==> src/rtl/pet_need_engine.sv <==
// Tracks NUM_NEEDS decaying need levels, the shared health level, the face code and the test-mode tick speed-up.
// State settles one clk after its inputs; `changed` follows one clk later. Pulse inputs are always accepted (no backpressure).
module pet_need_engine #(
    parameter int NUM_NEEDS     = 5,
    parameter int LVL_W         = 4,
    parameter int LVL_MAX       = 9,
    parameter int CARE_STEP     = 2,
    parameter int TICK_DIV      = 50_000_000,
    parameter int TEST_SPEEDUP  = 60,
    parameter logic [NUM_NEEDS*16-1:0] DECAY_SEC = {16'd1800, 16'd600, 16'd1200, 16'd900, 16'd1500},
    parameter int HEAL_SEC      = 120,
    parameter int HEAL_MIN      = 5,
    parameter int SICK_TH       = 3,
    parameter int FACE_TICKS    = 1,
    parameter int TEST_HOLD_CYC = 250_000_000,
    localparam int SEL_W = (NUM_NEEDS > 1) ? $clog2(NUM_NEEDS) : 1
) (
    input  logic                       clk,
    input  logic                       reset,
    input  logic                       sel_next,
    input  logic                       care,
    input  logic [NUM_NEEDS-1:0]       auto_care,
    input  logic                       test_hold,
    output logic [SEL_W-1:0]           sel,
    output logic [NUM_NEEDS*LVL_W-1:0] levels,
    output logic [LVL_W-1:0]           health,
    output logic [2:0]                 face,
    output logic                       dead,
    output logic                       test_mode,
    output logic                       changed
);
    typedef enum logic [2:0] {
        F_NORMAL = 3'd0,
        F_HAPPY  = 3'd1,
        F_SAD    = 3'd2,
        F_SLEEPY = 3'd3,
        F_SICK   = 3'd4,
        F_DEAD   = 3'd5
    } face_t;

    localparam int REQ_W = $clog2(2*NUM_NEEDS + 1);
    localparam int HW    = ((LVL_W > REQ_W) ? LVL_W : REQ_W) + 1;
    localparam int OBS_W = SEL_W + NUM_NEEDS*LVL_W + LVL_W + 3;

    localparam logic [31:0]      TICK_LIM_N = 32'(TICK_DIV - 1);
    localparam logic [31:0]      TICK_LIM_T = 32'(TICK_DIV / TEST_SPEEDUP - 1);
    localparam logic [31:0]      HOLD_LIM   = 32'(TEST_HOLD_CYC - 1);
    localparam logic [15:0]      HEAL_LIM   = 16'(HEAL_SEC - 1);
    localparam logic [15:0]      FACE_LOAD  = 16'(FACE_TICKS);
    localparam logic [LVL_W-1:0] LMAX       = LVL_W'(LVL_MAX);
    localparam logic [LVL_W-1:0] LMIN_HEAL  = LVL_W'(HEAL_MIN);
    localparam logic [LVL_W-1:0] LONE       = LVL_W'(1);
    localparam logic [LVL_W:0]   CSTEP      = (LVL_W+1)'(CARE_STEP);
    localparam logic [SEL_W-1:0] SEL_LAST   = SEL_W'(NUM_NEEDS - 1);

    logic [31:0]      tick_cnt;
    logic [31:0]      hold_cnt;
    logic             hold_done;
    logic             test_mode_q;
    logic [15:0]      dcnt [NUM_NEEDS];
    logic [LVL_W-1:0] lvl  [NUM_NEEDS];
    logic [LVL_W-1:0] health_q;
    logic             dead_q;
    logic [SEL_W-1:0] sel_q;
    face_t            face_q;
    logic [15:0]      react_tmr;
    logic             react_sad;
    logic [15:0]      heal_cnt;
    logic [OBS_W-1:0] prev_obs;
    logic             changed_q;

    logic             tick;
    logic             toggle;
    logic [NUM_NEEDS-1:0] care_ev;
    logic [NUM_NEEDS-1:0] decay_ev;
    logic [NUM_NEEDS-1:0] over_req;
    logic [NUM_NEEDS-1:0] zero_req;
    logic [LVL_W:0]   care_sum [NUM_NEEDS];
    logic [LVL_W-1:0] lvl_care [NUM_NEEDS];
    logic [LVL_W-1:0] lvl_nxt  [NUM_NEEDS];
    logic [15:0]      dcnt_nxt [NUM_NEEDS];
    logic [REQ_W-1:0] req_sum;
    logic [HW-1:0]    h_wide;
    logic             heal_ev;
    logic             all_ok;
    logic             any_zero;
    logic [LVL_W-1:0] health_nxt;
    logic             dead_nxt;
    logic [15:0]      tmr_nxt;
    logic             sad_nxt;
    face_t            face_nxt;
    logic [OBS_W-1:0] obs;

    always_comb begin
        tick   = (tick_cnt >= (test_mode_q ? TICK_LIM_T : TICK_LIM_N));
        toggle = test_hold && !hold_done && (hold_cnt == HOLD_LIM);

        // Care lands before decay so an overcared full need still decays this cycle.
        for (int i = 0; i < NUM_NEEDS; i++) begin
            care_ev[i]  = !dead_q && (auto_care[i] || (care && (sel_q == SEL_W'(i))));
            decay_ev[i] = tick && (dcnt[i] == (DECAY_SEC[i*16 +: 16] - 16'd1));
            dcnt_nxt[i] = !tick ? dcnt[i] : (decay_ev[i] ? 16'd0 : dcnt[i] + 16'd1);
            over_req[i] = care_ev[i] && (lvl[i] == LMAX);
            care_sum[i] = {1'b0, lvl[i]} + CSTEP;
            lvl_care[i] = lvl[i];
            if (care_ev[i] && !over_req[i])
                lvl_care[i] = (care_sum[i] > {1'b0, LMAX}) ? LMAX : care_sum[i][LVL_W-1:0];
            zero_req[i] = decay_ev[i] && (lvl_care[i] == '0);
            lvl_nxt[i]  = (decay_ev[i] && (lvl_care[i] != '0)) ? lvl_care[i] - LONE : lvl_care[i];
        end

        req_sum  = '0;
        all_ok   = 1'b1;
        any_zero = 1'b0;
        for (int i = 0; i < NUM_NEEDS; i++) begin
            req_sum = req_sum + REQ_W'(over_req[i]) + REQ_W'(zero_req[i]);
            if (lvl_nxt[i] < LMIN_HEAL)
                all_ok = 1'b0;
            if (lvl_nxt[i] == '0)
                any_zero = 1'b1;
        end

        h_wide = HW'(health_q);
        if (HW'(req_sum) >= h_wide)
            h_wide = '0;
        else
            h_wide = h_wide - HW'(req_sum);
        heal_ev = tick && (heal_cnt == HEAL_LIM);
        if (heal_ev && all_ok && (h_wide < HW'(LVL_MAX)))
            h_wide = h_wide + HW'(1);
        health_nxt = h_wide[LVL_W-1:0];
        dead_nxt   = dead_q || (health_nxt == '0);

        tmr_nxt = react_tmr;
        sad_nxt = react_sad;
        if (|care_ev) begin
            tmr_nxt = FACE_LOAD;
            sad_nxt = |over_req;
        end else if (tick && (react_tmr != '0)) begin
            tmr_nxt = react_tmr - 16'd1;
        end

        if (dead_nxt)
            face_nxt = F_DEAD;
        else if (health_nxt <= LVL_W'(SICK_TH))
            face_nxt = F_SICK;
        else if (tmr_nxt != '0)
            face_nxt = sad_nxt ? F_SAD : F_HAPPY;
        else if (any_zero)
            face_nxt = F_SLEEPY;
        else
            face_nxt = F_NORMAL;

        levels = '0;
        for (int i = 0; i < NUM_NEEDS; i++)
            levels[i*LVL_W +: LVL_W] = lvl[i];
    end

    assign sel       = sel_q;
    assign health    = health_q;
    assign face      = face_q;
    assign dead      = dead_q;
    assign test_mode = test_mode_q;
    assign changed   = changed_q;
    assign obs       = {sel_q, levels, health_q, face_q};

    always_ff @(posedge clk or negedge reset) begin
        if (!reset) begin
            tick_cnt    <= '0;
            hold_cnt    <= '0;
            hold_done   <= 1'b0;
            test_mode_q <= 1'b0;
            for (int i = 0; i < NUM_NEEDS; i++) begin
                dcnt[i] <= '0;
                lvl[i]  <= LMAX;
            end
            health_q  <= LMAX;
            dead_q    <= 1'b0;
            sel_q     <= '0;
            face_q    <= F_NORMAL;
            react_tmr <= '0;
            react_sad <= 1'b0;
            heal_cnt  <= '0;
            prev_obs  <= {{SEL_W{1'b0}}, {NUM_NEEDS{LMAX}}, LMAX, F_NORMAL};
            changed_q <= 1'b0;
        end else begin
            tick_cnt <= (toggle || tick) ? '0 : tick_cnt + 32'd1;

            // One toggle per press; the button must be released before it can fire again.
            if (!test_hold) begin
                hold_cnt  <= '0;
                hold_done <= 1'b0;
            end else if (!hold_done) begin
                if (toggle) begin
                    hold_done   <= 1'b1;
                    test_mode_q <= !test_mode_q;
                end else begin
                    hold_cnt <= hold_cnt + 32'd1;
                end
            end

            if (!dead_q) begin
                if (sel_next)
                    sel_q <= (sel_q == SEL_LAST) ? '0 : sel_q + SEL_W'(1);
                for (int i = 0; i < NUM_NEEDS; i++) begin
                    dcnt[i] <= dcnt_nxt[i];
                    lvl[i]  <= lvl_nxt[i];
                end
                if (tick)
                    heal_cnt <= heal_ev ? 16'd0 : heal_cnt + 16'd1;
                health_q  <= health_nxt;
                dead_q    <= dead_nxt;
                face_q    <= face_nxt;
                react_tmr <= tmr_nxt;
                react_sad <= sad_nxt;
            end

            prev_obs  <= obs;
            changed_q <= (obs != prev_obs);
        end
    end
endmodule
==> config.mk <==
export PLATFORM = ihp-sg13g2
export DESIGN_NAME = pet_need_engine
export DESIGN_NICKNAME = d
export VERILOG_FILES = /design/src/rtl/pet_need_engine.sv
export SDC_FILE = /design/constraint.sdc
export NUM_CORES = 1
export LEC_CHECK = 0
export BUFFER_PORTS_ARGS = -buffer_cell sg13g2_buf_2
export CAP_MARGIN = 30
export CORE_ASPECT_RATIO = 1.1
export CORE_MARGIN = 20
export CORE_UTILIZATION = 50
export DETAILED_ROUTE_END_ITERATION = 16
export GPL_TIMING_DRIVEN = 1
export PLACE_DENSITY = 0.75
export SYNTH_ARGS = -nofsm -noshare
export SYNTH_HDL_FRONTEND = slang
export SYNTH_SLANG_ARGS = --single-unit
export TNS_END_PERCENT = 50
==> constraint.sdc <==
create_clock -name clk -period 5.86 [get_ports clk]
set_input_delay 1.758 -clock clk [delete_from_list [all_inputs] [get_ports clk]]
set_output_delay 1.758 -clock clk [all_outputs]
set_load 0.005 [all_outputs]
[Yosys cells after proc, flatten, opt, wreduce, memory -nomap -nowiden]
Cells that the tools add are included.
Word-level totals
  register bits after elaboration: 241
  output and inout port bits: 33
  logic and storage cells: 221
Cells by class
  $add $sub $neg: 31
  magnitude comparators: 14
  eq/ne operators: 19
  mux-type cells: 51
  bitwise logic cells: 2
  reduce and logical (&&, ||, !) cells: 81
Operators with widths (count)
  16-bit two-way mux: 8
  32-bit two-way mux: 4
  16-bit by 1-bit adder with 16-bit output (second input constant): 6
  32-bit by 1-bit adder with 32-bit output (second input constant): 2
  4-bit two-way mux: 16
  16-bit by 11-bit == test with 1-bit output (second input constant): 3
  4-bit zero test: 11
  1-bit logical AND: 41
  16-bit by 10-bit == test with 1-bit output (second input constant): 2
  32-bit by 28-bit == test with 1-bit output (second input constant): 1
  32-bit by 26-bit >= comparator with 1-bit output: 1
  16-bit nonzero test: 2
  30-bit inequality test: 1
  26-bit two-way mux: 1
  4-bit by 2-bit adder with 5-bit output (second input constant): 5
  5-bit by 4-bit > comparator with 1-bit output (second input constant): 5
  4-bit by 1-bit adder with 4-bit output: 6
  4-bit == test (second input constant): 5
  4-bit by 3-bit < comparator with 1-bit output (second input constant): 5
  4-bit nonzero test: 5
  4-bit by 1-bit subtractor with 4-bit output (second input constant): 5
  16-bit by 7-bit == test with 1-bit output (second input constant): 1
  16-bit by 1-bit subtractor with 16-bit output (second input constant): 1
  1-bit two-way mux: 15
  23 further kinds: 46

[Depth between registers and ports, before layout]
Gate-level depths: netlist of run 1.
  word-level depth: 27
  mapped depth: 24
  gate-level depth less buffers: 15

[Least setup slack after synthesis of run 1]
OpenSTA, ideal clock, no wires.
  kind: input to register
  start: input port care
  end: register face_q[0], in the netlist face[0]
  data arrival time: 4.242 ns
  setup slack: 1.490 ns
  stages on the path: 21
  path through: nor2b_2 -> buf_8 -> a21o_1 -> nand3_1 -> buf_8 -> xnor2_1 -> xnor2_1 -> xnor2_1 -> nor2_1 -> mux2_1 -> buf_8 -> a21o_1 -> a21o_1 -> buf_4 -> o21ai_1 -> or4_1 -> buf_4 -> nand4_1 -> buf_4 -> a21o_1 -> a22oi_1
On the way
  longest elaborated chain between the ends: 26
  elaborated cells on any way between the ends: 115
Ends and longest elaborated chain
  from (decl): RTL line 21  | input logic care,
  1-bit logical AND: RTL line 100  | care_ev[i] = !dead_q && (auto_care[i] || (care && (sel_q == SEL_W'(i))));
  1-bit logical OR: RTL line 100
  1-bit logical AND: RTL line 100
  1-bit logical AND: RTL line 103  | over_req[i] = care_ev[i] && (lvl[i] == LMAX);
  1-bit zero test: RTL line 106  | if (care_ev[i] && !over_req[i])
  1-bit logical AND: RTL line 106
  4-bit two-way mux: RTL line 106
  4-bit zero test: RTL line 108  | zero_req[i] = decay_ev[i] && (lvl_care[i] == '0);
  (+10 left out)
  4-bit by 4-bit subtractor with 5-bit output / 4-bit >= comparator (equally long branches): RTL line 127, 124
  5-bit two-way mux: RTL line 124  | if (HW'(req_sum) >= h_wide)
  5-bit by 4-bit < comparator with 1-bit output: RTL line 129  | if (heal_ev && all_ok && (h_wide < HW'(LVL_MAX)))
  1-bit logical AND: RTL line 129
  4-bit two-way mux: RTL line 129
  4-bit by 2-bit <= comparator with 1-bit output / 4-bit zero test (equally long branches): RTL line 145, 132
  3-bit two-way mux / 1-bit logical OR (equally long branches): RTL line 145, 132
  3-bit two-way mux (*): RTL line 143  | if (dead_nxt)
  to (signal assigned): RTL line 213  | face_q <= face_nxt;
  to (decl): RTL line 65  | face_t face_q;
Mark *: on every way between the ends. The rest lies on a longest branch, timed or not.
A chain may end at the register's enable or synchronous reset.

[Worst setup path after layout of run 1]
  start: input port care
  end: register health_q[2], in the netlist health[2]
On the way
  longest elaborated chain between the ends: 23
  elaborated cells on any way between the ends: 92
Ends and longest elaborated chain
  1-bit logical AND: RTL line 100
  1-bit logical OR: RTL line 100
  1-bit logical AND: RTL line 100
  1-bit logical AND: RTL line 103
  1-bit zero test: RTL line 106
  1-bit logical AND: RTL line 106
  4-bit two-way mux: RTL line 106
  4-bit zero test: RTL line 108
  (+2 left out)
  2-bit by 1-bit adder with 3-bit output: RTL line 116  | req_sum = req_sum + REQ_W'(over_req[i]) + REQ_W'(zero_req[i]);
  3-bit by 1-bit adder with 4-bit output: RTL line 116
  4-bit by 1-bit adder with 4-bit output (6 in a row): RTL line 116
  4-bit by 4-bit subtractor with 5-bit output / 4-bit >= comparator (equally long branches): RTL line 127, 124
  5-bit two-way mux: RTL line 124
  5-bit by 4-bit < comparator with 1-bit output: RTL line 129
  1-bit logical AND: RTL line 129
  4-bit two-way mux (*): RTL line 129
  to (signal assigned): RTL line 211  | health_q <= health_nxt;
  to (decl): RTL line 62  | logic [LVL_W-1:0] health_q;
Marks and branches as above.

==> results.toml, run 1 <==
[run_status]
status = "finished clean"

[place]
pre_cts_slack_ps = 703
place_congestion = 0.528
dpl_cell_area_mm2 = 0.0244
portBuffers = 42
dpl.hpwl_um = 31900

[setup_path]
cp.required_ps = 5990
worstPathArrival_ps = 5060
reg2reg_to = "health[2]$_DFFE_PN0N_"
cp_max_fo = 8
critPathKind = "input port to flip-flop"
start_kind = "input port"
r2r_start = "sel[0]$_DFFE_PN0P_"
critPathCaptureType = "flip-flop"
r2r_cells = 15
r2r_slack_ps = 2090

[route]
vias = 10500
avgRoutedWirePerCell_um = 26.2
vias_per_cell = 6.59
drt-total-wl_um = 41800
drcViolationCount = 0
drtIter0Drc = 659
ant_nets = 0
firstDrtPassIters = 4

[grt]
grt_use_metal4 = 0.00239
antenna_found_initial = 0
grt_pass1_wl_um = 66400
grt_pass1_vias = 10400
overflow = 0
track_usage = 0.0813
metal3_usage = 0.122
busiest_layer = "Metal2"
metal2_usage = 0.211
grt_max_degree = 9

[synth]
synthesis.nets = 1516
yosysWarnings = 1
ys_ff_latch = 235
yosysSeqAreaShare = 0.477
yosysUniqueCellTypes = 37
syn_inst = 1506
synth_area_per_cell_um2 = 16.0
syn_area_mm2 = 0.0241

[floorplanning]
die_width_um = 250
io_pins = 43
tap_cells = 0
die_area_mm2 = 0.0675
coreArea_mm2 = 0.0475
die_y_um = 270
start_util = 0.509
std_cell_rows = 60

[cts]
cts_setup_buffers = 0
postCtsHoldBufs = 0
cts.clk_slew.worst_paths_ps = 20
htree_levels = 3
cts.sinks = 235
clock_latency_ps = 290
cts.path.max_buffers = 3
root_buffer = "buf_8"
cts_resized = 0
tritoncts = "done"
numCtsBuffers = 39

[timing]
drv_fanout = 0
slew_headroom = 0.798
finalSetupViolCount = 0
rsz0062_at_grt = "no"
setup_ws_ps = 929
worstMarginPinSlew_ps = 507
clock.fmax_mhz = 203
min_period_ps = 4930
final_hold_viol_count = 0
slew_violations = 0
skew_ps = 9.95
fin_tns_setup_ps = 0
finalCritPeriodShare = 0.841

[finish]
drive_above_1_share = 0.0590
synthToLayoutAreaGrowth_pct = 7.99
final_core_util = 0.549
finalInstanceArea_mm2 = 0.0261
diodes = 0
final_common_cell = "dfrbpq_1"
final.fill_count = 2541
final_cell_mix = "dfrbpq_1 (235), nor2_1 (176), nand2_1 (140)"
layout.nets = 1602

[worst_hold_path]
min_from = "face[1]$_DFFE_PN0N_"
holdPathEnd = "prev_obs[1]$_DFF_PN0_"
worst_hold_path.num_cells = 0
hold_class = "flip-flop to flip-flop"

[power_and_ir_drop]
p_leak_uw = 1.48
peakVddDrop_v = 0.00343
powerDensity_mw_per_mm2 = 166

[flow_run]
maxCapViolations = 0
## logic make-up (layout without fill, tap and decap cells)
family / Yosys count / count (layout) / share of synthesized area
compound gates: 218 / 218 / 0.0900
buf+inv: 149 / 236 / 0.0484
xor+xnor: 201 / 201 / 0.121
simple gates: 687 / 687 / 0.251
flops: 235 / 235 / 0.477
mux: 16 / 16 / 0.0129
## critical path: stages
cell and delay [ps]:
buf_2 60, nor2b_2 170, a21o_1 150, nand3_1 290, xnor2_1 330, mux2_1 230
o21ai_1 170, nand4_1 210, nor2b_1 140, nor3_2 260, xnor2_1 160, a221oi_1 460
xor2_1 240, mux2_1 200, or2_1 110, a221oi_1 120
## per-layer routing
layer   up-vias  wire, um
Metal4        0      1680
Metal1     5473         -
Metal3      243     17700
Metal2     4782     22400
Metal5        -         0
## flip-flops by register name (all words and copies together), names as in the netlist
signal and flops:
dcnt 80, levels 20, hold_cnt 32, changed 1, tick_cnt 26, prev_obs 30, sel 3, heal_cnt 16
face 3, health 4, hold_done 1, dead 1, react_sad 1, react_tmr 16, test_mode 1
## Yosys cell counts, drive strengths merged
master / count / area, um^2
or4: 9 / 131
a21o: 21 / 267
nor2b: 27 / 249
nand2: 141 / 1030
and4: 9 / 131
xor2: 80 / 1160
a221oi: 15 / 218
or2: 21 / 191
xnor2: 121 / 1760
nor4: 40 / 457
and2: 43 / 390
nand3b: 3 / 38.1
o21ai: 94 / 853
nand4: 40 / 435
nand2b: 25 / 227
inv: 53 / 288
a21oi: 73 / 673
nor3: 47 / 441
nand3: 76 / 689
nor2: 177 / 1290
mux4: 1 / 38.1
and3: 26 / 330
buf: 96 / 880
a22oi: 15 / 163
dfrbpq: 235 / 11500
mux2: 15 / 272
or3: 3 / 38.1
## report_power, final
part	internal (uW)	switching, uW
sequential	2290	57.0
combinational	215	368
clock	929	468
total	3430	893
## worst max path at each step
| stage | start | endpoint | slack (ps) | depth (start not counted) |
|---|---|---|---|---|
| global placement | care | health[2]$_DFFE_PN0N_ | 890 | 16 |
| floorplan | care | face[0]$_DFFE_PN0N_ | 1490 | 21 |
| CTS | care | health[2]$_DFFE_PN0N_ | 1020 | 16 |
| global route | care | health[2]$_DFFE_PN0N_ | 700 | 16 |
| finish | care | health[2]$_DFFE_PN0N_ | 930 | 16 |
| detailed placement | care | health[2]$_DFFE_PN0N_ | 700 | 16 |
## through the flow
| stage | instances | total power (uW) | hold slack, ps |
|---|---|---|---|
| 4_1_cts | 1593 | 4340 | 248 |
| 2_1_floorplan | 1506 | 2750 | 191 |
| 5_1_grt | 1593 | 4460 | 261 |
| 6_report | 1593 | 4330 | 243 |
| 3_5_place_dp | 1551 | 2940 | 241 |
| 3_3_place_gp | 1551 | 2930 | 239 |
## final cells by class
cell class,instances,area (um^2),share of cell area
clock buffers,42,1710,0.0656
inverters,53,288,0.0111
multi-input cells,1122,11500,0.440
flip-flops and latches,235,11500,0.442
repair buffers,141,1100,0.0422
Note: power is estimated with default switching activity, not from simulation.
==> run 2, diff against run 1 <==
clock period = 4.6 ns   (was 5.86 ns; I/O delays follow)
==> run 2 against run 1 <==
Net effect:
- clock-buffer cell count unchanged
- clock power increased by 28%
- via count increased by 0.63%
- die area unchanged
- critical path type unchanged
- critical endpoint is now face[0]$_DFFE_PN0N_
==> results.toml, run 2 (synthesized netlist as in run 1, its figures left out) <==
[run_status]
status = "finished clean"

[timing]
clock.fmax_mhz = 231
drv_fanout = 0
worstMarginPinSlew_ps = 416
finalSetupViolCount = 0
fin_tns_setup_ps = 0
finalCritPeriodShare = 0.941
final_hold_viol_count = 0
rsz0062_at_grt = "no"
min_period_ps = 4330
skew_ps = 11.3
slew_headroom = 0.834
slew_violations = 0

[route]
firstDrtPassIters = 5
drt-total-wl_um = 41600
vias_per_cell = 6.61
drcViolationCount = 0
vias = 10600
ant_nets = 0
drtIter0Drc = 720
avgRoutedWirePerCell_um = 26.0

[setup_path]
reg2reg_to = "face[0]$_DFFE_PN0N_"
critPathMaxStageDelay_ps = 340
r2r_start = "sel[0]$_DFFE_PN0P_"
start_kind = "input port"
r2r_slack_ps = 1060
crit_chain = "buf_2, nor2b_2, a21o_1, nand3_1, xnor2_1, mux2_1, o21ai_1, nand4_1, nor2b_1, nor3_2, xnor2_1, xnor2_1, nor3_1, nand4_1, a21o_1, a22oi_1"
critPathKind = "input port to flip-flop"
critPathCaptureType = "flip-flop"
cp_max_fo = 7
crit_top_cell = "xnor2_1"
worstPathArrival_ps = 4490
r2r_cells = 16
slowest_stage = "nand4_1"
cp.required_ps = 4770

[cts]
cts.sinks = 235
clock_latency_ps = 290
postCtsHoldBufs = 0
cts_setup_buffers = 0
numCtsBuffers = 39
cts.path.max_buffers = 3
htree_levels = 3
root_buffer = "buf_8"
cts.clk_slew.worst_paths_ps = 30
tritoncts = "done"
cts_resized = 0

[finish]
regMostFlops = "dcnt"
reg_top3 = "dcnt x80, hold_cnt x32, prev_obs x30"
final_cell_mix = "dfrbpq_1 (235), nor2_1 (176), nand2_1 (140)"
finalInstanceArea_mm2 = 0.0261
final_core_util = 0.550
synthToLayoutAreaGrowth_pct = 8.15
drive_above_1_share = 0.0601
layout.nets = 1607
largest_reg_flops = 80
diodes = 0
final.fill_count = 2552
final_common_cell = "dfrbpq_1"

[floorplanning]
die_y_um = 270
io_pins = 43
start_util = 0.509
tap_cells = 0
std_cell_rows = 60
coreArea_mm2 = 0.0475
die_width_um = 250
die_area_mm2 = 0.0675

[worst_hold_path]
hold_class = "flip-flop to flip-flop"
min_from = "face[1]$_DFFE_PN0N_"
holdPathEnd = "prev_obs[1]$_DFF_PN0_"
worst_hold_path.num_cells = 0

[grt]
metal3_usage = 0.121
grt_max_degree = 9
antenna_found_initial = 0
metal2_usage = 0.216
busiest_layer = "Metal2"
grt_pass1_wl_um = 67400
track_usage = 0.0822
grt_pass1_vias = 10600
grt_use_metal4 = 0.00187
overflow = 0

[power_and_ir_drop]
p_total_uw = 5510
p_leak_uw = 1.48
peakVddDrop_v = 0.00486
powerDensity_mw_per_mm2 = 211

[place]
place_congestion = 0.503
portBuffers = 42
dpl.hpwl_um = 31800
dpl_cell_area_mm2 = 0.0244

[flow_run]
maxCapViolations = 0
run 2: cell types whose count changed in the layout (fill, tap and decap cells not counted):
cell / previous run / this run
buf_1: 99 / 102
buf_2: 42 / 44
run 2: per-layer routing:
| metal | up-vias | share of wire | routed length (um) |
|---|---|---|---|
| Metal4 | 2 | 0.042 | 1730 |
| Metal1 | 5466 | - | - |
| Metal3 | 264 | 0.42 | 17400 |
| Metal5 | - | 0.00026 | 11 |
| Metal2 | 4832 | 0.54 | 22500 |
run 2: layout make-up:
type                    count  area, um^2  share of cell area
clock buffers              42        1710              0.0655
inverters                  53         288              0.0110
multi-input cells        1122       11500               0.439
flip-flops and latches    235       11500               0.441
repair buffers            146        1140              0.0436
run 2: worst max-delay path by stage:
| stage | startpoint | slack [ps] | to | cells after the start |
|---|---|---|---|---|
| global placement | care | 190 | face[0]$_DFFE_PN0N_ | 17 |
| CTS | care | 350 | face[0]$_DFFE_PN0N_ | 16 |
| floorplan | care | 610 | face[0]$_DFFE_PN0N_ | 21 |
| detailed placement | care | 40 | face[0]$_DFFE_PN0N_ | 16 |
| global route | care | 30 | face[0]$_DFFE_PN0N_ | 17 |
| finish | care | 270 | face[0]$_DFFE_PN0N_ | 16 |
run 2: critical path: cells and delay by family:
kind / cells / cell delay [ps]
and+or+nand+nor: 7 / 1530
AOI/OAI and AO/OA: 4 / 610
xor gates and xnor gates: 3 / 670
buffers and inverters: 1 / 60
muxes: 1 / 240
run 2: power breakdown:
part	total (uW)	internal (uW)	switching (uW)
Clock	1790	1180	607
Combinational	732	274	457
Sequential	2990	2920	72.9
Total	5510	4370	1140
run 2: stage by stage:
stage                     cells  setup WS (ps)  hold WS, ps
after detailed placement   1556           36.7          242
after global routing       1598           32.3          262
after CTS                  1598            355          250
final                      1598            272          250
after global placement     1556            188          234
after floorplan            1506            608          191
==> run 3, diff against run 2 <==
==> constraint.sdc (replaced) <==
create_clock -name clk -period 5.25 [get_ports clk]
set_input_delay 1.575 -clock clk [delete_from_list [all_inputs] [get_ports clk]]
set_output_delay 1.575 -clock clk [all_outputs]
set_load 0.05 [all_outputs]
==> run 3 against run 2 <==
Net effect:
- routed wire length up 0.38%
- clock-buffer cell count unchanged
- global-route usage about the same
- clock skew up 2.2 ps
- critical endpoint is now health[2]$_DFFE_PN0N_
- largest cell class unchanged
- largest power group unchanged
==> results.toml, run 3 (synthesized netlist as in run 1, its figures left out) <==
[timing]
drv_fanout = 0
min_period_ps = 4640
timing.hold.ws_ps = 245
clock.fmax_mhz = 216
worstMarginPinSlew_ps = 416
finalSetupViolCount = 0
finalCritPeriodShare = 0.883
fin_tns_setup_ps = 0
slew_headroom = 0.834
slew_violations = 0
final_hold_viol_count = 0
rsz0062_at_grt = "no"
skew_ps = 13.5

[setup_path]
critPathKind = "input port to flip-flop"
start_kind = "input port"
worstPathArrival_ps = 4780
r2r_start = "dead$_DFF_PN0_"
r2r_cells = 18
startpoint = "care"
cp_max_fo = 8
r2r_slack_ps = 1570
cp.required_ps = 5390
critPathCaptureType = "flip-flop"
reg2reg_to = "face[0]$_DFFE_PN0N_"
critical_path.endpoint = "health[2]$_DFFE_PN0N_"

[route]
metal4_length_um = 1830
drcViolationCount = 0
routedLengthmetal2_um = 22400
avgRoutedWirePerCell_um = 26.2
drtIter0Drc = 666
maxUsedRoutingLayer = "Metal4"
vias = 10700
vias_per_cell = 6.70
dr_wl_metal3_um = 17500
drt-total-wl_um = 41800
ant_nets = 0
firstDrtPassIters = 4

[grt]
grt_max_degree = 9
track_usage = 0.0817
grt_pass1_vias = 10500
overflow = 0
antenna_found_initial = 0
grt_pass1_wl_um = 67200

[floorplanning]
tap_cells = 0
die_y_um = 270
coreArea_mm2 = 0.0475
io_pins = 43
start_util = 0.509
die_width_um = 250
std_cell_rows = 60
die_area_mm2 = 0.0675

[finish]
regMostFlops = "dcnt"
layout.nets = 1604
synthToLayoutAreaGrowth_pct = 8.06
final_common_cell = "dfrbpq_1"
diodes = 0
drive_above_1_share = 0.0596
final_cell_mix = "dfrbpq_1 (235), nor2_1 (176), nand2_1 (140)"
largest_reg_flops = 80
final_core_util = 0.550
reg_top3 = "dcnt x80, hold_cnt x32, prev_obs x30"

[cts]
postCtsHoldBufs = 0
cts.sinks = 235
tritoncts = "done"
cts.clk_slew.worst_paths_ps = 20
cts.path.max_buffers = 3
cts_setup_buffers = 0
cts_resized = 0
htree_levels = 3
numCtsBuffers = 39
root_buffer = "buf_8"
clock_latency_ps = 300

[flow_run]
maxCapViolations = 0

[place]
dpl.hpwl_um = 31900
place_congestion = 0.490
portBuffers = 42

[power_and_ir_drop]
powerDensity_mw_per_mm2 = 188
p_leak_uw = 1.48
peakVddDrop_v = 0.00350

[run_status]
status = "finished clean"

[worst_hold_path]
hold_class = "flip-flop to flip-flop"
min_from = "face[1]$_DFFE_PN0N_"
[run 3: worst min-delay path by stage]
stage | end | depth (start not counted)
after floorplan | prev_obs[11]$_DFF_PN1_ | 0
after global placement | prev_obs[1]$_DFF_PN0_ | 0
after detailed placement | prev_obs[1]$_DFF_PN0_ | 0
after CTS | prev_obs[1]$_DFF_PN0_ | 0
after global routing | prev_obs[1]$_DFF_PN0_ | 0
final | prev_obs[1]$_DFF_PN0_ | 0
[run 3: cell type report]
cell class | instances | area [um^2]
multi-input cells | 1122 | 11500
flip-flops and latches | 235 | 11500
repair buffers | 143 | 1120
fillers | 2568 | 21400
clock buffers | 42 | 1710
inverters | 53 | 288
[run 3: metal layers]
layer | GRT usage | vias to the layer above
Metal4 | 0.000323 | 0
Metal1 | - | 5477
Metal5 | 0 | -
Metal3 | 0.122 | 312
Metal2 | 0.214 | 4896
[run 3: worst max-delay path, cell delays in order]
cell      delay [ps]
buf_2             60
nor2b_2          180
a21o_1           160
nand3_1          290
xnor2_1          360
mux2_1           250
o21ai_1          190
nand4_1          220
nor2b_1          140
nor3_2           260
xnor2_1          160
a221oi_1         150
buf_1            190
xor2_1           180
mux2_1           190
or2_1            110
a221oi_1         110
[run 3: per-stage QoR]
stage | total power, uW | worst slack (ps) | cells | instance area, um^2
floorplan | 3150 | 1050 | 1506 | 24100
global placement | 3350 | 580 | 1553 | 24400
detailed placement | 3360 | 374 | 1553 | 24400
CTS | 4930 | 684 | 1595 | 26100
global route | 5070 | 326 | 1595 | 26100
finish | 4910 | 614 | 1595 | 26100
[run 3: report_power, final]
part	switching (uW)	internal, uW
Clock	525	1040
Combinational	490	242
Sequential	59.3	2550
Total	1070	3830
